This run uses the IHP SG13G2 PDK with a modified .lib file. The gates' delay, capacitance and power values were changed, so the results differ from those of the original IHP SG13G2. The other PDK files (.lef, .gds, wire RC) are unchanged.

--- src/rtl/whack_pkg.sv ---
// whack_pkg: shared types and defaults for the whack-a-mole input front-end
package whack_pkg;

    typedef enum logic [1:0] {
        IDLE    = 2'd0,
        COLLECT = 2'd1,
        HOLD    = 2'd2
    } chord_state_t;

    localparam int NUM_BTN_DEF      = 8;
    localparam int DEBOUNCE_DEF     = 16;
    localparam int CHORD_WINDOW_DEF = 64;

endpackage

--- src/rtl/debounce_channel.sv ---
// debounce_channel: 2-FF synchroniser, stable-count debouncer and edge pulses for one button
module debounce_channel import whack_pkg::*; #(
    parameter int DEBOUNCE_CYCLES = DEBOUNCE_DEF
) (
    input  logic clk,
    input  logic rst_n,
    input  logic ena,
    input  logic raw,
    output logic level,
    output logic press,
    output logic released
);
    localparam int CW = $clog2(DEBOUNCE_CYCLES);
    localparam logic [CW-1:0] CNT_MAX = CW'(DEBOUNCE_CYCLES - 1);

    logic s1, s2, press_q, release_q;
    logic [CW-1:0] cnt;

    // Pulses are held (not cleared) while disabled so an event is not lost across an ena gap
    assign press    = ena & press_q;
    assign released = ena & release_q;

    // Synchronise, count consecutive differing samples, accept level after DEBOUNCE_CYCLES of them
    always_ff @(posedge clk or negedge rst_n) begin
        if (!rst_n) begin
            s1        <= 1'b0;
            s2        <= 1'b0;
            cnt       <= '0;
            level     <= 1'b0;
            press_q   <= 1'b0;
            release_q <= 1'b0;
        end else if (ena) begin
            s1        <= raw;
            s2        <= s1;
            press_q   <= 1'b0;
            release_q <= 1'b0;
            if (s2 == level) begin
                cnt <= '0;
            end else if (cnt != CNT_MAX) begin
                cnt <= cnt + 1'b1;
            end else begin
                cnt       <= '0;
                level     <= s2;
                press_q   <= s2;
                release_q <= ~s2;
            end
        end
    end

endmodule

--- src/rtl/btn_input_frontend.sv ---
// btn_input_frontend: per-button debounce plus chord capture FSM feeding the game logic
module btn_input_frontend import whack_pkg::*; #(
    parameter int NUM_BTN         = NUM_BTN_DEF,
    parameter int DEBOUNCE_CYCLES = DEBOUNCE_DEF,
    parameter int CHORD_WINDOW    = CHORD_WINDOW_DEF
) (
    input  logic               clk,
    input  logic               rst_n,
    input  logic               ena,
    input  logic [NUM_BTN-1:0] btn_raw,
    output logic [NUM_BTN-1:0] btn_level,
    output logic [NUM_BTN-1:0] btn_press,
    output logic [NUM_BTN-1:0] btn_release,
    output logic [NUM_BTN-1:0] chord,
    output logic               chord_valid,
    output logic               busy
);
    localparam int TW = $clog2(CHORD_WINDOW + 1);
    localparam logic [TW-1:0] TIMER_INIT = TW'(CHORD_WINDOW - 1);

    chord_state_t state;
    logic [NUM_BTN-1:0] acc;
    logic [TW-1:0] timer;
    logic valid_q;

    genvar i;
    generate
        for (i = 0; i < NUM_BTN; i++) begin : g_ch
            debounce_channel #(.DEBOUNCE_CYCLES(DEBOUNCE_CYCLES)) u_ch (
                .clk      (clk),
                .rst_n    (rst_n),
                .ena      (ena),
                .raw      (btn_raw[i]),
                .level    (btn_level[i]),
                .press    (btn_press[i]),
                .released (btn_release[i])
            );
        end
    endgenerate

    assign busy        = state != IDLE;
    assign chord_valid = ena & valid_q;

    // Collect presses for CHORD_WINDOW cycles after the first, report, then wait for full release
    always_ff @(posedge clk or negedge rst_n) begin
        if (!rst_n) begin
            state   <= IDLE;
            acc     <= '0;
            timer   <= '0;
            chord   <= '0;
            valid_q <= 1'b0;
        end else if (ena) begin
            valid_q <= 1'b0;
            case (state)
                IDLE: if (|btn_press) begin
                    acc   <= btn_press;
                    timer <= TIMER_INIT;
                    state <= COLLECT;
                end
                COLLECT: begin
                    acc <= acc | btn_press;
                    if (timer != '0) begin
                        timer <= timer - 1'b1;
                    end else begin
                        chord   <= acc | btn_press;
                        valid_q <= 1'b1;
                        state   <= HOLD;
                    end
                end
                HOLD: if (btn_level == '0) state <= IDLE;
                default: state <= IDLE;
            endcase
        end
    end

endmodule

--- config.mk ---
export PLATFORM = ihp-sg13g2
export DESIGN_NAME = btn_input_frontend
export DESIGN_NICKNAME = d
export VERILOG_FILES = /design/src/rtl/whack_pkg.sv /design/src/rtl/debounce_channel.sv /design/src/rtl/btn_input_frontend.sv
export SDC_FILE = /design/constraint.sdc
export NUM_CORES = 1
export LEC_CHECK = 0
export BUFFER_PORTS_ARGS = -buffer_cell sg13g2_buf_2
export CORE_ASPECT_RATIO = 1.25
export CORE_MARGIN = 25
export CORE_UTILIZATION = 59
export DETAILED_ROUTE_END_ITERATION = 10
export LIB_FILES = /design/modified/sg13g2_stdcell_typ_1p20V_25C.lib
export PLACE_DENSITY = 0.82
export SLEW_MARGIN = 30
export SYNTH_ARGS = -nofsm -noshare
export SYNTH_HDL_FRONTEND = slang
export SYNTH_HIERARCHICAL = 1
export SYNTH_SLANG_ARGS = --single-unit
export TNS_END_PERCENT = 50
--- constraint.sdc ---
create_clock -name clk -period 1.2 [get_ports clk]
set_clock_uncertainty 0.1 [all_clocks]
set_input_delay 0.24 -clock clk [delete_from_list [all_inputs] [get_ports clk]]
set_output_delay 0.24 -clock clk [all_outputs]
set_load 0.01 [all_outputs]
--- ihp-sg13g2_excerpts/config.mk ---
# From ihp-sg13g2/config.mk (excerpt)
# The design's config.mk overrides what is set with ?=.
export DONT_USE_CELLS += \
sg13g2_lgcp_1 \
sg13g2_sighold \
sg13g2_slgcp_1 \
sg13g2_dfrbp_2
export IO_PLACER_V ?= Metal2
export IO_PLACER_H ?= Metal3
export MIN_ROUTING_LAYER    ?= Metal2
export MAX_ROUTING_LAYER    ?= Metal5
--- ihp-sg13g2_excerpts/tech.lef ---
# From ihp-sg13g2/lef/sg13g2_tech.lef (excerpt)
LAYER Metal2
  TYPE ROUTING ;
  DIRECTION VERTICAL ;
  PITCH 0.48 ;
  WIDTH 0.20 ;
END Metal2
LAYER Metal3
  TYPE ROUTING ;
  DIRECTION HORIZONTAL ;
  PITCH 0.42 ;
  WIDTH 0.20 ;
END Metal3
LAYER Metal4
  TYPE ROUTING ;
  DIRECTION VERTICAL ;
  PITCH 0.48 ;
  WIDTH 0.20 ;
END Metal4
LAYER Metal5
  TYPE ROUTING ;
  DIRECTION HORIZONTAL ;
  PITCH 0.42 ;
  WIDTH 0.20 ;
END Metal5
# From ihp-sg13g2/lef/sg13g2_stdcell.lef (excerpt)
SITE CoreSite
  CLASS CORE ;
  SIZE 0.48 BY 3.78 ;
END CoreSite
--- ihp-sg13g2_excerpts/setRC.tcl ---
# From ihp-sg13g2/setRC.tcl (excerpt)
# Resistance in kohm and capacitance in pF, per um of wire. Final timing uses extracted values instead.
set_layer_rc -layer Metal2 -resistance 2.53519E-03 -capacitance 1.69121E-04
set_layer_rc -layer Metal3 -resistance 1.54329E-03 -capacitance 1.82832E-04
set_layer_rc -layer Metal4 -resistance 6.31424E-04 -capacitance 1.66454E-04
set_layer_rc -layer Metal5 -resistance 6.84051E-04 -capacitance 8.57431E-05
set_wire_rc -signal -resistance 2.07259E-03 -capacitance 1.73072E-04
set_wire_rc -clock -resistance 2.48603E-03 -capacitance 1.44812E-04
--- ihp-sg13g2_excerpts/modified/cells.lib ---
/* modified .lib: these are not the original PDK's values */
/* An excerpt, not the whole library; the values are the modified ones that the flow read. Cells:
   for some kinds of gate, the type with the most total area after synthesis of the first run. It
   also covers part of the worst setup path after synthesis of the first run. Delay tables are given
   for some arcs of that path, cut to the rows and columns near its slews and loads. Further tables
   are examples, with their first few index points only. Other cells, attributes and tables are
   omitted. */
/* /design/modified/sg13g2_stdcell_typ_1p20V_25C.lib (modified) */
library (sg13g2_stdcell_typ_1p20V_25C) {
  delay_model : table_lookup;
  capacitive_load_unit (1,pf);
  leakage_power_unit : "1pW";
  time_unit : "1ns";
  voltage_unit : "1V";
  input_threshold_pct_fall : 50;
  input_threshold_pct_rise : 50;
  nom_voltage : 1.2;
  output_threshold_pct_fall : 50;
  output_threshold_pct_rise : 50;
  slew_lower_threshold_pct_fall : 20;
  slew_lower_threshold_pct_rise : 20;
  slew_upper_threshold_pct_fall : 80;
  slew_upper_threshold_pct_rise : 80;
  power_lut_template (POWER_7x7ds1) {
    variable_1 : input_transition_time;
    variable_2 : total_output_net_capacitance;
  }
  lu_table_template (TIMING_DELAY_7x7ds1) {
    variable_1 : input_net_transition;
    variable_2 : total_output_net_capacitance;
  }
  power_lut_template (passive_POWER_7x1ds1) {
    variable_1 : input_transition_time;
  }
  cell (sg13g2_a21o_1) {
    area : 12.7008;
    cell_leakage_power : 96.5606;
    pin (X) {
      direction : "output";
      function : "((A1*A2)+B1)";
      max_capacitance : 0.3;
      timing () {
        related_pin : "A1";
        timing_sense : positive_unate;
        timing_type : combinational;
        cell_rise (TIMING_DELAY_7x7ds1) {
          index_1 ("0.0186, 0.0966");
          index_2 ("0.001, 0.0234, 0.039");
          values ( \
            "0.0460382, 0.0863322, 0.11142", \
            "0.0664865, 0.106852, 0.131927" \
          );
        }
      }
    }
    pin (A1) {
      direction : "input";
      capacitance : 0.00317957;
    }
    pin (A2) {
      direction : "input";
      capacitance : 0.00328459;
    }
    pin (B1) {
      direction : "input";
      capacitance : 0.00307901;
    }
  }
  cell (sg13g2_and2_1) {
    area : 9.072;
    cell_leakage_power : 97.7031;
    pin (X) {
      direction : "output";
      function : "(A*B)";
      max_capacitance : 0.3;
      timing () {
        related_pin : "A";
        timing_sense : positive_unate;
        timing_type : combinational;
        cell_fall (TIMING_DELAY_7x7ds1) {
          index_1 ("0.0186, 0.0966");
          index_2 ("0.001, 0.0234, 0.039");
          values ( \
            "0.0321369, 0.0640099, 0.0839165", \
            "0.0512644, 0.0839319, 0.103919" \
          );
        }
      }
    }
    pin (A) {
      direction : "input";
      capacitance : 0.00233916;
    }
    pin (B) {
      direction : "input";
      capacitance : 0.00233323;
    }
  }
  cell (sg13g2_buf_16) {
    area : 45.36;
    cell_leakage_power : 1066.75;
    pin (X) {
      direction : "output";
      function : "A";
      max_capacitance : 4.8;
    }
    pin (A) {
      direction : "input";
      capacitance : 0.0167089;
    }
  }
  cell (sg13g2_buf_8) {
    area : 23.5872;
    pin (X) {
      direction : "output";
      function : "A";
      max_capacitance : 2.4;
      timing () {
        related_pin : "A";
        timing_sense : positive_unate;
        timing_type : combinational;
        cell_rise (TIMING_DELAY_7x7ds1) {
          index_1 ("0.0186, 0.0966");
          index_2 ("0.001, 0.1872");
          values ( \
            "0.0458137, 0.105543", \
            "0.0768164, 0.13751" \
          );
        }
      }
    }
    pin (A) {
      direction : "input";
      capacitance : 0.00839446;
    }
  }
  cell (sg13g2_dfrbpq_1) {
    area : 48.9888;
    cell_leakage_power : 250.153;
    pin (Q) {
      direction : "output";
      function : "IQ";
      max_capacitance : 0.3;
      timing () {
        related_pin : "CLK";
        timing_sense : non_unate;
        timing_type : rising_edge;
        cell_rise (TIMING_DELAY_7x7ds1) {
          index_1 ("0.0186, 0.0966, 0.174");
          index_2 ("0.001, 0.0234, 0.039");
          values ( \
            "0.0953503, 0.135149, 0.161572", \
            "0.118269, 0.158418, 0.184912", \
            "0.133927, 0.174003, 0.200489" \
          );
        }
      }
    }
    pin (CLK) {
      direction : "input";
      capacitance : 0.00282507;
      internal_power () {
        rise_power (passive_POWER_7x1ds1) {
          index_1 ("0.0186, 0.0966");
          values ( \
            "0.0178958, 0.01727" \
          );
        }
      }
    }
    pin (D) {
      direction : "input";
      capacitance : 0.00144801;
    }
    pin (RESET_B) {
      direction : "input";
      capacitance : 0.00518839;
    }
    ff (IQ,IQN) {
      clear : "RESET_B'";
      clocked_on : "CLK";
      next_state : "D";
    }
  }
  cell (sg13g2_inv_1) {
    area : 5.4432;
    cell_leakage_power : 37.8019;
    pin (Y) {
      direction : "output";
      function : "!(A)";
      max_capacitance : 0.3;
      timing () {
        related_pin : "A";
        timing_sense : negative_unate;
        timing_type : combinational;
        cell_rise (TIMING_DELAY_7x7ds1) {
          index_1 ("0.0186, 0.0966, 0.174");
          index_2 ("0.001, 0.0234, 0.039");
          values ( \
            "0.0143953, 0.0594278, 0.0896959", \
            "0.0278834, 0.0891653, 0.120639", \
            "0.0346215, 0.112721, 0.147866" \
          );
        }
      }
    }
    pin (A) {
      direction : "input";
      capacitance : 0.0025807;
    }
  }
  cell (sg13g2_mux2_1) {
    area : 18.144;
    cell_leakage_power : 204.461;
    pin (X) {
      direction : "output";
      function : "(!S*A0)+(S*A1)";
      max_capacitance : 0.3;
      timing () {
        related_pin : "A0";
        timing_sense : positive_unate;
        timing_type : combinational;
        cell_rise (TIMING_DELAY_7x7ds1) {
          index_1 ("0.0186, 0.0966");
          index_2 ("0.001, 0.0234");
          values ( \
            "0.0598771, 0.1134", \
            "0.0867929, 0.140568" \
          );
        }
      }
      internal_power () {
        related_pin : "S";
        rise_power (POWER_7x7ds1) {
          index_1 ("0.0186, 0.0966, 0.174");
          index_2 ("0.001, 0.0234");
          values ( \
            "0.0103475, 0.0107814", \
            "0.0102434, 0.0106553", \
            "0.0102078, 0.010539" \
          );
        }
      }
    }
    pin (A0) {
      direction : "input";
      capacitance : 0.0035313;
    }
    pin (A1) {
      direction : "input";
      capacitance : 0.00366345;
    }
    pin (S) {
      direction : "input";
      capacitance : 0.00641389;
    }
  }
  cell (sg13g2_nand2_1) {
    area : 7.2576;
    cell_leakage_power : 72.3086;
    pin (Y) {
      direction : "output";
      function : "!(A*B)";
      max_capacitance : 0.3;
    }
    pin (A) {
      direction : "input";
      capacitance : 0.0026262;
    }
    pin (B) {
      direction : "input";
      capacitance : 0.00271009;
    }
  }
  cell (sg13g2_nand3_1) {
    area : 9.072;
    pin (Y) {
      direction : "output";
      function : "!(A*B*C)";
      max_capacitance : 0.3;
      timing () {
        related_pin : "C";
        timing_sense : negative_unate;
        timing_type : combinational;
        cell_rise (TIMING_DELAY_7x7ds1) {
          index_1 ("0.0966, 0.174");
          index_2 ("0.001, 0.0234");
          values ( \
            "0.0555782, 0.125633", \
            "0.0713517, 0.157678" \
          );
        }
        cell_fall (TIMING_DELAY_7x7ds1) {
          index_1 ("0.0186, 0.0966, 0.174");
          index_2 ("0.001, 0.0234");
          values ( \
            "0.051436, 0.173262", \
            "0.0746036, 0.201387", \
            "0.0899001, 0.225165" \
          );
        }
      }
    }
    pin (A) {
      direction : "input";
      capacitance : 0.00262059;
    }
    pin (B) {
      direction : "input";
      capacitance : 0.00273864;
    }
    pin (C) {
      direction : "input";
      capacitance : 0.00271104;
    }
  }
  cell (sg13g2_nor3_1) {
    area : 9.072;
    cell_leakage_power : 58.9521;
    pin (Y) {
      direction : "output";
      function : "!(A+B+C)";
      max_capacitance : 0.3;
    }
    pin (A) {
      direction : "input";
      capacitance : 0.00346263;
    }
    pin (B) {
      direction : "input";
      capacitance : 0.0034756;
    }
    pin (C) {
      direction : "input";
      capacitance : 0.00333357;
    }
  }
  cell (sg13g2_nor4_2) {
    area : 21.7728;
    pin (Y) {
      direction : "output";
      function : "!(A+B+C+D)";
      max_capacitance : 0.6;
      timing () {
        related_pin : "A";
        timing_sense : negative_unate;
        timing_type : combinational;
        cell_rise (TIMING_DELAY_7x7ds1) {
          index_1 ("0.0186, 0.0966");
          index_2 ("0.001, 0.0468, 0.078");
          values ( \
            "0.0644983, 0.223946, 0.330887", \
            "0.0792628, 0.23903, 0.346354" \
          );
        }
      }
    }
    pin (A) {
      direction : "input";
      capacitance : 0.00662271;
    }
    pin (B) {
      direction : "input";
      capacitance : 0.00657473;
    }
    pin (C) {
      direction : "input";
      capacitance : 0.00652287;
    }
    pin (D) {
      direction : "input";
      capacitance : 0.00636407;
    }
  }
  cell (sg13g2_o21ai_1) {
    area : 9.072;
    cell_leakage_power : 82.316;
    pin (Y) {
      direction : "output";
      function : "!((A1+A2)*B1)";
      max_capacitance : 0.3;
      timing () {
        related_pin : "A1";
        timing_sense : negative_unate;
        timing_type : combinational;
        cell_rise (TIMING_DELAY_7x7ds1) {
          index_1 ("0.0186, 0.0966");
          index_2 ("0.001, 0.0234, 0.039");
          values ( \
            "0.046789, 0.156539, 0.231689", \
            "0.0667438, 0.179222, 0.25457" \
          );
        }
      }
      internal_power () {
        related_pin : "B1";
        rise_power (POWER_7x7ds1) {
          index_1 ("0.0186, 0.0966");
          index_2 ("0.001, 0.0234");
          values ( \
            "0.00177792, 0.00231708", \
            "0.00161691, 0.00206929" \
          );
        }
      }
    }
    pin (A1) {
      direction : "input";
      capacitance : 0.00438302;
    }
    pin (A2) {
      direction : "input";
      capacitance : 0.00434278;
    }
    pin (B1) {
      direction : "input";
      capacitance : 0.00417252;
    }
  }
  cell (sg13g2_or3_1) {
    area : 12.7008;
    cell_leakage_power : 65.8384;
    pin (X) {
      direction : "output";
      function : "(A+B+C)";
      max_capacitance : 0.3;
      timing () {
        related_pin : "A";
        timing_sense : positive_unate;
        timing_type : combinational;
        cell_rise (TIMING_DELAY_7x7ds1) {
          index_1 ("0.0186, 0.0966, 0.174");
          index_2 ("0.001, 0.0234, 0.039");
          values ( \
            "0.0445439, 0.0912159, 0.121376", \
            "0.072755, 0.119699, 0.149831", \
            "0.0919349, 0.139633, 0.169739" \
          );
        }
      }
    }
    pin (A) {
      direction : "input";
      capacitance : 0.00241263;
    }
    pin (B) {
      direction : "input";
      capacitance : 0.0023507;
    }
    pin (C) {
      direction : "input";
      capacitance : 0.00223486;
    }
  }
  cell (sg13g2_xnor2_1) {
    area : 14.5152;
    cell_leakage_power : 183.081;
    pin (Y) {
      direction : "output";
      function : "!(A^B)";
      max_capacitance : 0.3;
      timing () {
        related_pin : "A";
        timing_sense : non_unate;
        timing_type : combinational;
        cell_rise (TIMING_DELAY_7x7ds1) {
          index_1 ("0.0186, 0.0966, 0.174");
          index_2 ("0.001, 0.0234, 0.039");
          values ( \
            "0.0353575, 0.12117, 0.179626", \
            "0.0532596, 0.142079, 0.200771", \
            "0.0643807, 0.160139, 0.219338" \
          );
        }
      }
    }
    pin (A) {
      direction : "input";
      capacitance : 0.00511583;
    }
    pin (B) {
      direction : "input";
      capacitance : 0.00463036;
    }
  }
}
The following results are with the modified .lib, not the original.
# Use of the excerpt's cells after synthesis of the first run
[synth_cell_usage]
columns = ["cell", "n", "total_area_um2"]
rows = [
  ["dfrbpq_1", 98, 4800.9],
  ["mux2_1", 41, 743.9],
  ["o21ai_1", 47, 426.4],
  ["buf_16", 8, 362.9],
  ["a21o_1", 25, 317.5],
  ["nand2_1", 35, 254.0],
  ["and2_1", 24, 217.7],
  ["nand3_1", 22, 199.6],
  ["nor3_1", 19, 172.4],
  ["inv_1", 31, 168.7],
  ["xnor2_1", 8, 116.1],
  ["nor4_2", 3, 65.3],
  ["buf_8", 2, 47.2],
  ["or3_1", 1, 12.7],
  ["other types (13)", 91, 865.4],
  ["all cells", 455, 8770.7],
]

# Cell delays on the worst setup path before layout of the first run
# No wires, ideal clock.
[synth_launch]
kind = "input -> register"
input_arrival_ns = 0.2400
[synth_path_arcs]
columns = ["cell", "arc", "edge_in_out", "input_slew_ns", "load_pF", "cell_delay_ns", "t_out_ns"]
rows = [
  ["buf_16", "A to X", "fall to fall", 0.0000, 0.0333, 0.0492, 0.2892],
  ["and2_1", "A to X", "fall to fall", 0.0177, 0.0226, 0.0626, 0.3518],
  ["nor4_2", "A to Y", "fall to rise", 0.0444, 0.0052, 0.0840, 0.4358],
  ["nand3_1", "C to Y", "rise to fall", 0.0626, 0.0128, 0.1302, 0.5660],
  ["nand3_1", "C to Y", "fall to rise", 0.1186, 0.0085, 0.0852, 0.6512],
  ["buf_8", "A to X", "rise to rise", 0.0647, 0.0320, 0.0742, 0.7253],
  ["nand4_1", "A to Y", "rise to fall", 0.0257, 0.0015, 0.0569, 0.7822],
]
[synth_path_end]
arrival_ns = 0.7822
required_time_ns = 1.0211
setup_slack_ns = 0.2390

The following results are with the modified .lib, not the original.
==> summary.md, run 1 <==
| Metric | Value |
|---|---|
| Final hold slack | `0.0214 ns` |
| RSZ-0062 raised after global routing | `false` |
| CTS tree | `done` |
| #FFs+latches synth | `98` |
| Fraction of layout cells with a size suffix above 1 | `0.130` |
| Drt first-iter violations | `between 200 and 300` |
| H-Tree Depth | `4` |
| Syn-to-layout area delta | `9.76%` |
| Pwr dens | `1160 nW/µm²` |
| Metal4 wire length | `637 µm` |
| Vias in the first global route | `3,484` |
| Type of origin of the critical path | `input pin` |
| Final worst setup slack | `0.0935 ns` |
| Setup CP Type | `in -> out` |
| Routed len/inst | `25.1 µm` |
| Clk network pwr share | `0.182` |
| Final Hold Viols | `0` |
| Crit-path max FO | `8` |
| Max-fanout violation count | `1` |
| Crit end category | `output pin` |
| Net load switching power | `around 1.5 mW` |
| Die height | `between 150 and 200 µm` |
| Synthesized cell area | `8770 µm²` |
| Reg clk slew, reported paths | `0.03 ns` |
| Maximum buffer depth of the clock tree | `2` |
| Sequential power share | `0.742` |
| PortBufs | `44` |
| Status | `complete, but fails checks` |
| Lkg Pwr | `302 nW` |
| Tapcell count | `0` |
| Required @ worst endpoint | `approximately 0.86 ns` |
| Diode count | `0` |
| Largest net degree at the start of global routing | `17` |
| Routed via count | `roughly 3,600` |
| Root Driver | `buf_4` |
| Max cap viols | `0` |
| Placer Congestion | `a little over 0.5` |
| Worst skew pair latency | `0.27 ns` |
| Clk sinks | `98` |
| Total track usage | `0.0666` |
| # IOs | `45` |
| Violated checks | `fanout limit` |
| Num CTS Buffers | `17` |
| Cells after synthesis | `455` |
| Syn_nets | `approximately 470` |
| Setup violations, final | `0` |
| Post-CTS resize count | `0` |
| CP arrival | `0.77 ns` |
| Peak supply drop | `0.0158 V` |
| HP Class | `in -> reg` |
| Avg Inst Size Synth | `19.3 µm²` |
| Fin nets | `562` |
| HPWL Detailed | `10,700 µm` |
| Sw frac | `0.134` |
| Core ar. | `14,400 µm²` |
| Combinational Power Share | `0.076` |
| Total negative slack | `0 ns` |
| Final core occ | `0.671` |
| DR pass1 iterations | `4` |
| Die width | `159 µm` |
| Vias per cell | `6.34` |
| Relative slew slack | `0.906` |
| First-pass GRT wire length | `22,600 µm` |
| GR Overflow Total | `0` |
| Dpl ws | `0.0508 ns` |
| Final period util | `0.922` |
| Metal2 WL | `7680 µm` |
| Tmin final | `1.11 ns` |
| Seq/Total Area, Yosys | `0.547` |
| Ys Warns | `11` |
| Die area | `29,600 µm²` |
| Metal3 WL | `just under 6000 µm` |
| Row cnt | `35` |
| Internal | `9.66 mW` |
| DRC | `0` |
| Initial antenna violation count | `0` |
| Initial core utilization | `0.611` |
| Setup repair bufs after CTS | `0` |
| Final WL | `~14,000 µm` |
| Slew @ Worst Pin | `0.235 ns` |
| Fmax | `904 MHz` |
| Final antenna-violating net count | `0` |
| Yosys cell types | `27` |
| Final Slew Violations | `0` |
| Overall Power | `11.2 mW` |
-- critical path: stages --
cell and delay [ns]:
buf_2 0.08, buf_1 0.10, buf_2 0.11, buf_2 0.12
and2_1 0.06, buf_2 0.06
-- routing by layer --
metal,part of all wire,vias up,GRT usage
Metal1,-,1861,-
Metal2,0.54,1598,0.180
Metal3,0.41,110,0.0957
Metal4,0.045,0,0.00186
Metal5,0,-,0
-- path summary, 6_finish.rpt --
kind                       slack [ns]                 start  cells past startpoint                endpoint
min in group asynchronous        0.03                 rst_n                      1  g_ch[5].u_ch/release_q
hold reg to reg                  0.07              timer[6]                      2                timer[6]
max in group asynchronous        0.65                 rst_n                      3                  acc[0]
hold / removal                   0.02            btn_raw[0]                      2         g_ch[0].u_ch/s1
setup / recovery                 0.09                   ena                      6          btn_release[6]
setup reg to reg                 0.33  g_ch[0].u_ch/press_q                      6                  acc[0]
-- sequential cells by signal, indices dropped and copies added, names as in the netlist --
| register | count |
|---|---|
| g_ch.u_ch/release_q | 8 |
| timer | 7 |
| g_ch.u_ch/press_q | 8 |
| valid_q | 1 |
| g_ch.u_ch/level | 8 |
| state | 2 |
| acc | 8 |
| g_ch.u_ch/cnt | 32 |
| g_ch.u_ch/s2 | 8 |
| g_ch.u_ch/s1 | 8 |
| chord | 8 |
-- cell families after synthesis --
group	after synthesis	share of synthesized area
AND/OR/NAND/NOR	179	0.186
flip-flops	98	0.547
AO/OA/AOI/OAI	85	0.0993
XOR/XNOR	8	0.0132
multiplexers	41	0.0848
buffers and inverters	44	0.0693
-- Yosys cell counts --
cell type  number  area [µm²]
nand2_1        35         254
a22oi_1         2        21.7
a21o_1         25         318
nor2b_1         1        9.07
a21oi_1        10        90.7
nand4_1         3        32.7
buf_8           2        47.2
mux2_1         41         744
dfrbpq_1       98        4800
o21ai_1        47         426
or3_1           1        12.7
and2_1         24         218
nor4_2          3        65.3
and3_1         10         127
inv_1          31         169
nor4_1         12         131
buf_4           1        14.5
nor2_1         22         160
or2_1           1        9.07
nand2b_1       25         227
buf_16          8         363
nand3_1        22         200
and4_1          1        14.5
a221oi_1        1        14.5
buf_1           2        14.5
nor3_1         19         172
xnor2_1         8         116
-- stage by stage --
stage               instance area (µm²)  instances
finish                             9630        563
global route                       9630        563
CTS                                9580        560
detailed placement                 9040        525
global placement                   9040        525
floorplan                          8770        455
-- final cells by class --
cell class | count | area (µm²)
inverters | 31 | 169
repair buffers | 90 | 827
fillers | 660 | 4720
clock inverters | 14 | 76.2
flip-flops and latches | 98 | 4800
clock buffers | 17 | 392
multi-input cells | 313 | 3360
-- power by group through the flow --
stage | sequential (mW) | clock, mW | combinational, mW
floorplan | 8.25 | 0 | 0.709
global placement | 8.30 | 0 | 0.792
detailed placement | 8.33 | 0 | 0.835
CTS | 8.27 | 2.06 | 0.846
global route | 8.31 | 2.19 | 0.943
finish | 8.27 | 2.03 | 0.850
-- timing repair --
| action | in CTS | in global routing |
|---|---|---|
| setup endpoints to repair | 0 | 0 |
| endpoints found under the hold margin | 4 | 3 |
| hold buffers | 4 | 3 |
-- cells in the final DEF (no fill, tap or decap), types with 7 or more instances in the layout --
master,instances
a21o_1,25
mux2_1,41
dfrbpq_1,98
xnor2_1,8
dlygate4sd3_1,7
inv_1,45
and3_1,10
nand3_1,22
and2_1,24
buf_1,30
o21ai_1,47
nor2_1,22
nor4_1,12
buf_8,17
buf_2,52
nand2_1,35
a21oi_1,10
nor3_1,19
nand2b_1,25
No activity file was read; power rests on OpenSTA's default activity.
==> run 2, diff against run 1 <==
Settings changed: PLACE_DENSITY 0.82 to 0.83.
The following results are with the modified .lib, not the original.
==> summary.md, run 2 (synthesized netlist as in run 1, its figures left out) <==
| Metric | Value |
|---|---|
| Status | `complete, but fails checks (unchanged)` |
| Violated checks | `fanout limit (unchanged)` |
| Vias in the first global route | `3,458 (was 3,484)` |
| Root Driver | `buf_4 (unchanged)` |
| Routed via count | `3,551 (was 3,569)` |
| # IOs | `45 (unchanged)` |
| Num CTS Buffers | `17 (unchanged)` |
| Diode count | `0 (unchanged)` |
| # hold bufs at CTS | `0 (was 4)` |
| Most common cell after layout, fill and taps aside | `dfrbpq_1 (unchanged)` |
| Crit end category | `output pin (unchanged)` |
| Largest net degree at the start of global routing | `17 (unchanged)` |
| Fin nets | `563 (was 562)` |
| Setup repair bufs after CTS | `0 (unchanged)` |
| Post-route cell area | `9650 µm² (was 9630 µm²)` |
| Final period util | `0.947 (was 0.922)` |
| Maximum buffer depth of the clock tree | `2 (unchanged)` |
| Die width | `159 µm (unchanged)` |
| Final core occ | `0.672 (was 0.671)` |
| Crit-path max FO | `8 (unchanged)` |
| Syn-to-layout area delta | `9.97% (was 9.76%)` |
| Vias per cell | `6.30 (was 6.34)` |
| Required @ worst endpoint | `0.86 ns (about the same)` |
| CP arrival | `0.80 ns (was 0.77 ns)` |
| DRC | `0 (unchanged)` |
| Final antenna-violating net count | `0 (unchanged)` |
| DR pass1 iterations | `4 (unchanged)` |
| Max-fanout violation count | `1 (unchanged)` |
| Number of flip-flops in the largest register | `32 (unchanged)` |
| Total track usage | `0.0643 (was 0.0666)` |
| Most frequent cells in the layout | `dfrbpq_1 (98), buf_2 (54), o21ai_1 (47) (was dfrbpq_1 (98), buf_2 (52), o21ai_1 (47))` |
| Die area | `29,600 µm² (unchanged)` |
| Setup CP Type | `in -> out (unchanged)` |
| Type of origin of the critical path | `input pin (unchanged)` |
| First-pass GRT wire length | `22,200 µm (was 22,600 µm)` |
| Fraction of layout cells with a size suffix above 1 | `0.135 (was 0.130)` |
| Row cnt | `35 (unchanged)` |
| Max cap viols | `0 (unchanged)` |
| Relative slew slack | `0.923 (was 0.906)` |
| Number of fillers in the final layout | `660 (unchanged)` |
| Routed len/inst | `24.8 µm (was 25.1 µm)` |
| Tapcell count | `0 (unchanged)` |
| Final Slew Violations | `0 (unchanged)` |
| Initial antenna violation count | `0 (unchanged)` |
| H-Tree Depth | `4 (unchanged)` |
| Clk sinks | `98 (unchanged)` |
| GR Overflow Total | `0 (unchanged)` |
| Die height | `186 µm (unchanged)` |
| PortBufs | `44 (unchanged)` |
| Post-CTS resize count | `0 (unchanged)` |
| Overall Power | `11.2 mW (about the same)` |
| CTS tree | `done (unchanged)` |
| Final WL | `14,000 µm (was 14,100 µm)` |
| Final Hold Viols | `0 (unchanged)` |
| HPWL Detailed | `10,700 µm (about the same)` |
| Slew @ Worst Pin | `0.192 ns (was 0.235 ns)` |
| Pwr dens | `1160 nW/µm² (about the same)` |
| Placer Congestion | `0.527 (was 0.519)` |
| HP Class | `in -> reg (unchanged)` |
| Core ar. | `14,400 µm² (unchanged)` |
| Tmin final | `1.14 ns (was 1.11 ns)` |
| Post-Place Cell Area | `9080 µm² (was 9040 µm²)` |
| Worst skew pair latency | `0.26 ns (was 0.27 ns)` |
| Drt first-iter violations | `208 (was 299)` |
| Setup violations, final | `0 (unchanged)` |
| Total negative slack | `0 ns (unchanged)` |
| Lkg Pwr | `300 nW (was 302 nW)` |
| Reg clk slew, reported paths | `0.03 ns (about the same)` |
| Fmax | `880 MHz (was 904 MHz)` |
| Largest register by flop count | `g_ch.u_ch/cnt (unchanged)` |
| Peak supply drop | `0.0127 V (was 0.0158 V)` |
| RSZ-0062 raised after global routing | `false (unchanged)` |
| Initial core utilization | `0.611 (unchanged)` |
-- run 2: worst max-delay path, stage by stage --
cell	delay, ns
buf_2	0.10
buf_1	0.15
buf_1	0.17
and2_1	0.07
buf_2	0.06
-- run 2: path summary, 6_finish.rpt --
check | start | end | slack [ns] | cells after the start
hold / removal | btn_raw[0] | g_ch[0].u_ch/s1 | 0.02 | 2
min in group asynchronous | rst_n | g_ch[4].u_ch/cnt[0] | 0.05 | 1
setup / recovery | ena | btn_release[6] | 0.06 | 5
max in group asynchronous | rst_n | acc[7] | 0.58 | 3
setup reg to reg | g_ch[4].u_ch/press_q | acc[6] | 0.36 | 6
hold reg to reg | timer[6] | timer[6] | 0.08 | 2
-- run 2: routing by layer --
layer / wire length (µm) / vias to the layer above / track usage / part of all wire
Metal5: 0 / - / 0 / 0
Metal4: 503 / 0 / 0.00170 / 0.036
Metal3: 5800 / 92 / 0.0912 / 0.42
Metal2: 7660 / 1598 / 0.176 / 0.55
Metal1: - / 1861 / - / -
-- run 2: area by class of cell --
class	instances	area, µm²	share of cell area
sequential	98	4800	0.498
multi-input combinational	313	3360	0.349
timing repair buffer	91	846	0.0877
clock buffer	17	392	0.0406
inverter	31	169	0.0175
clock inverter	14	76.2	0.00790
-- run 2: power breakdown --
group	switching, mW	internal (mW)
clock network	0.798	1.22
registers	0.293	7.98
logic	0.398	0.463
total	1.49	9.66
-- run 2: per-stage QoR --
step	worst slack (ns)	hold WS (ns)	std cells
CTS	0.0600	0.00617	558
detailed placement	0.0544	0.0709	527
finish	0.0633	0.0166	564
floorplan	0.239	0.0570	455
global route	0.0171	0.00175	564
global placement	0.0890	0.0651	527
==> run 3, diff against run 2 <==
--- a/config.mk
+++ b/config.mk
@@ -9,3 +9,3 @@
 export CORE_ASPECT_RATIO = 1.25
-export CORE_MARGIN = 25
+export CORE_MARGIN = 18
 export CORE_UTILIZATION = 59
==> constraint.sdc (replaced) <==
create_clock -name clk -period 1.2 [get_ports clk]
set_clock_uncertainty 0.1 [all_clocks]
set_input_delay 0.06 -clock clk [delete_from_list [all_inputs] [get_ports clk]]
set_output_delay 0.06 -clock clk [all_outputs]
set_load 0.01 [all_outputs]
The following results are with the modified .lib, not the original.
==> summary.md, run 3 (synthesized netlist as in run 1, its figures left out) <==
| Metric | Value |
|---|---|
| Worst reg2reg path endpoint | `acc[4] (was acc[6])` |
| Die area | `25,000 µm² (was 29,600 µm²)` |
| Max cap viols | `0 (unchanged)` |
| Setup CP Type | `in -> out (unchanged)` |
| First-pass GRT wire length | `22,800 µm (was 22,200 µm)` |
| Max layer used | `Metal4 (unchanged)` |
| Final WL | `13,900 µm (was 14,000 µm)` |
| Worst reg2reg startpoint | `g_ch[4].u_ch/press_q (unchanged)` |
| HPWL Detailed | `10,500 µm (was 10,700 µm)` |
| Die width | `145 µm (was 159 µm)` |
| Total negative slack | `0 ns (unchanged)` |
| Final Slew Violations | `0 (unchanged)` |
| Maximum buffer depth of the clock tree | `2 (unchanged)` |
| Final Hold Viols | `0 (unchanged)` |
| Setup violations, final | `0 (unchanged)` |
| Overall Power | `11.2 mW (about the same)` |
| Combinational Power Share | `0.078 (was 0.077)` |
| Vias in the first global route | `3,591 (was 3,458)` |
| Violated checks | `fanout limit (unchanged)` |
| Critical path capture point | `btn_release[4] (was btn_release[6])` |
| Fmax | `898 MHz (was 880 MHz)` |
| Most frequent cells in the layout | `dfrbpq_1 (98), buf_2 (48), o21ai_1 (47) (was dfrbpq_1 (98), buf_2 (54), o21ai_1 (47))` |
| H-Tree Depth | `4 (unchanged)` |
| Die height | `172 µm (was 186 µm)` |
| # IOs | `45 (unchanged)` |
| R2R setup slack | `0.30 ns (was 0.36 ns)` |
| DRC | `0 (unchanged)` |
| Diode count | `0 (unchanged)` |
| Slew @ Worst Pin | `0.241 ns (was 0.192 ns)` |
| Initial core utilization | `0.611 (unchanged)` |
| Sw frac | `0.133 (was 0.134)` |
| Placer Congestion | `0.522 (was 0.527)` |
| Num CTS Buffers | `17 (unchanged)` |
| Routed via count | `3,596 (was 3,551)` |
| Initial antenna violation count | `0 (unchanged)` |
| Clk network pwr share | `0.180 (was 0.181)` |
| Syn-to-layout area delta | `10.5% (was 9.97%)` |
| Worst skew pair latency | `0.27 ns (was 0.26 ns)` |
| Largest register by flop count | `g_ch.u_ch/cnt (unchanged)` |
| Drt first-iter violations | `221 (was 208)` |
| Crit-path max FO | `7 (was 8)` |
| Type of origin of the critical path | `input pin (unchanged)` |
| Required @ worst endpoint | `1.04 ns (was 0.86 ns)` |
| CP arrival | `0.95 ns (was 0.80 ns)` |
| HP Class | `in -> reg (unchanged)` |
| Crit end category | `output pin (unchanged)` |
| Metal3 WL | `5610 µm (was 5800 µm)` |
| Final antenna-violating net count | `0 (unchanged)` |
| PortBufs | `44 (unchanged)` |
| Most common cell after layout, fill and taps aside | `dfrbpq_1 (unchanged)` |
| Largest net degree at the start of global routing | `17 (unchanged)` |
| Total track usage | `0.0802 (was 0.0643)` |
| Sequential power share | `0.741 (was 0.742)` |
| GR Overflow Total | `0 (unchanged)` |
| Hold Path Stages | `5 (was 2)` |
| Clk sinks | `98 (unchanged)` |
| Status | `complete, but fails checks (unchanged)` |
| Lkg Pwr | `297 nW (was 300 nW)` |
| Reg clk slew, reported paths | `0.03 ns (about the same)` |
| Critical Path Start | `ena (unchanged)` |
| Final hold slack | `0.0150 ns (was 0.0166 ns)` |
| DR pass1 iterations | `4 (unchanged)` |
| Routed len/inst | `24.6 µm (was 24.8 µm)` |
| Tapcell count | `0 (unchanged)` |
| Max-fanout violation count | `1 (unchanged)` |
| Fin nets | `567 (was 563)` |
| Internal | `9.67 mW (was 9.66 mW)` |
| Peak supply drop | `0.0275 V (was 0.0127 V)` |
| Relative slew slack | `0.904 (was 0.923)` |
| Root Driver | `buf_4 (unchanged)` |
| Number of flip-flops in the largest register | `32 (unchanged)` |
| RSZ-0062 raised after global routing | `false (unchanged)` |
| Core ar. | `14,400 µm² (unchanged)` |
| Worst Reg-to-Reg Cells | `7 (was 6)` |
| Metal4 wire length | `537 µm (was 503 µm)` |
| Row cnt | `35 (unchanged)` |
| Fraction of layout cells with a size suffix above 1 | `0.121 (was 0.135)` |
| Tmin final | `1.11 ns (was 1.14 ns)` |
| CTS tree | `done (unchanged)` |
| Net load switching power | `1.48 mW (was 1.49 mW)` |
| Final period util | `0.928 (was 0.947)` |
| Vias per cell | `6.33 (was 6.30)` |
| Metal2 WL | `7810 µm (was 7660 µm)` |
| Pwr dens | `1150 nW/µm² (was 1160 nW/µm²)` |
## run 3: cell count changes in the layout (fill, tap and decap cells not counted)
cell / delta
dlygate4sd3_1: +6
buf_1: +5
buf_2: -6
buf_4: +1
buf_8: -2
## run 3: repair_timing
action / CTS / global route
resized for setup: 0 / 1
setup endpoints to repair: 0 / 4
endpoints found under the hold margin: 17 / 0
hold buffers: 12 / 0
setup buffers: 0 / 1
## run 3: power groups by stage
stage	registers, mW	logic (mW)	clock network (mW)
after global routing	8.32	0.965	2.17
after detailed placement	8.33	0.831	0
after CTS	8.27	0.868	2.05
after global placement	8.30	0.795	0
final	8.27	0.874	2.01
after floorplan	8.25	0.709	0
## run 3: cell type report
cell class / count / area, µm²
flip-flops and latches: 98 / 4800
fillers: 661 / 4660
multi-input cells: 313 / 3360
repair buffers: 95 / 893
clock buffers: 17 / 392
inverters: 31 / 169
clock inverters: 14 / 76.2
## run 3: worst min-delay path by stage
| stage | end | startpoint | slack, ns |
|---|---|---|---|
| 4_1_cts | chord[1] | ena | 0.004 |
| 3_3_place_gp | timer[6] | timer[6] | 0.07 |
| 5_1_grt | chord[1] | ena | 0.01 |
| 3_5_place_dp | timer[6] | timer[6] | 0.07 |
| 2_1_floorplan | state[0] | ena | 0.007 |
| 6_report | chord[1] | ena | 0.02 |
## run 3: metal layers
metal / vias to the layer above / GRT usage
Metal2: 1608 / 0.220
Metal3: 110 / 0.114
Metal1: 1878 / -
Metal5: - / 0
Metal4: 0 / 0.00287
## run 3: critical path, cell delays in order
cell and delay, ns:
buf_2 0.07, dlygate4sd3_1 0.36, buf_1 0.10, buf_1 0.13, buf_2 0.12, and2_1 0.05, buf_2 0.06
## run 3: metrics by stage
stage | util | worst slack [ns] | cell area (µm²) | std cells
2_1_floorplan | - | 0.419 | 8770 | 455
3_3_place_gp | 0.628 | 0.186 | 9010 | 524
3_5_place_dp | 0.628 | 0.135 | 9010 | 524
4_1_cts | 0.674 | 0.0580 | 9680 | 567
5_1_grt | 0.675 | 0.0220 | 9690 | 568
6_report | 0.675 | 0.0864 | 9690 | 568
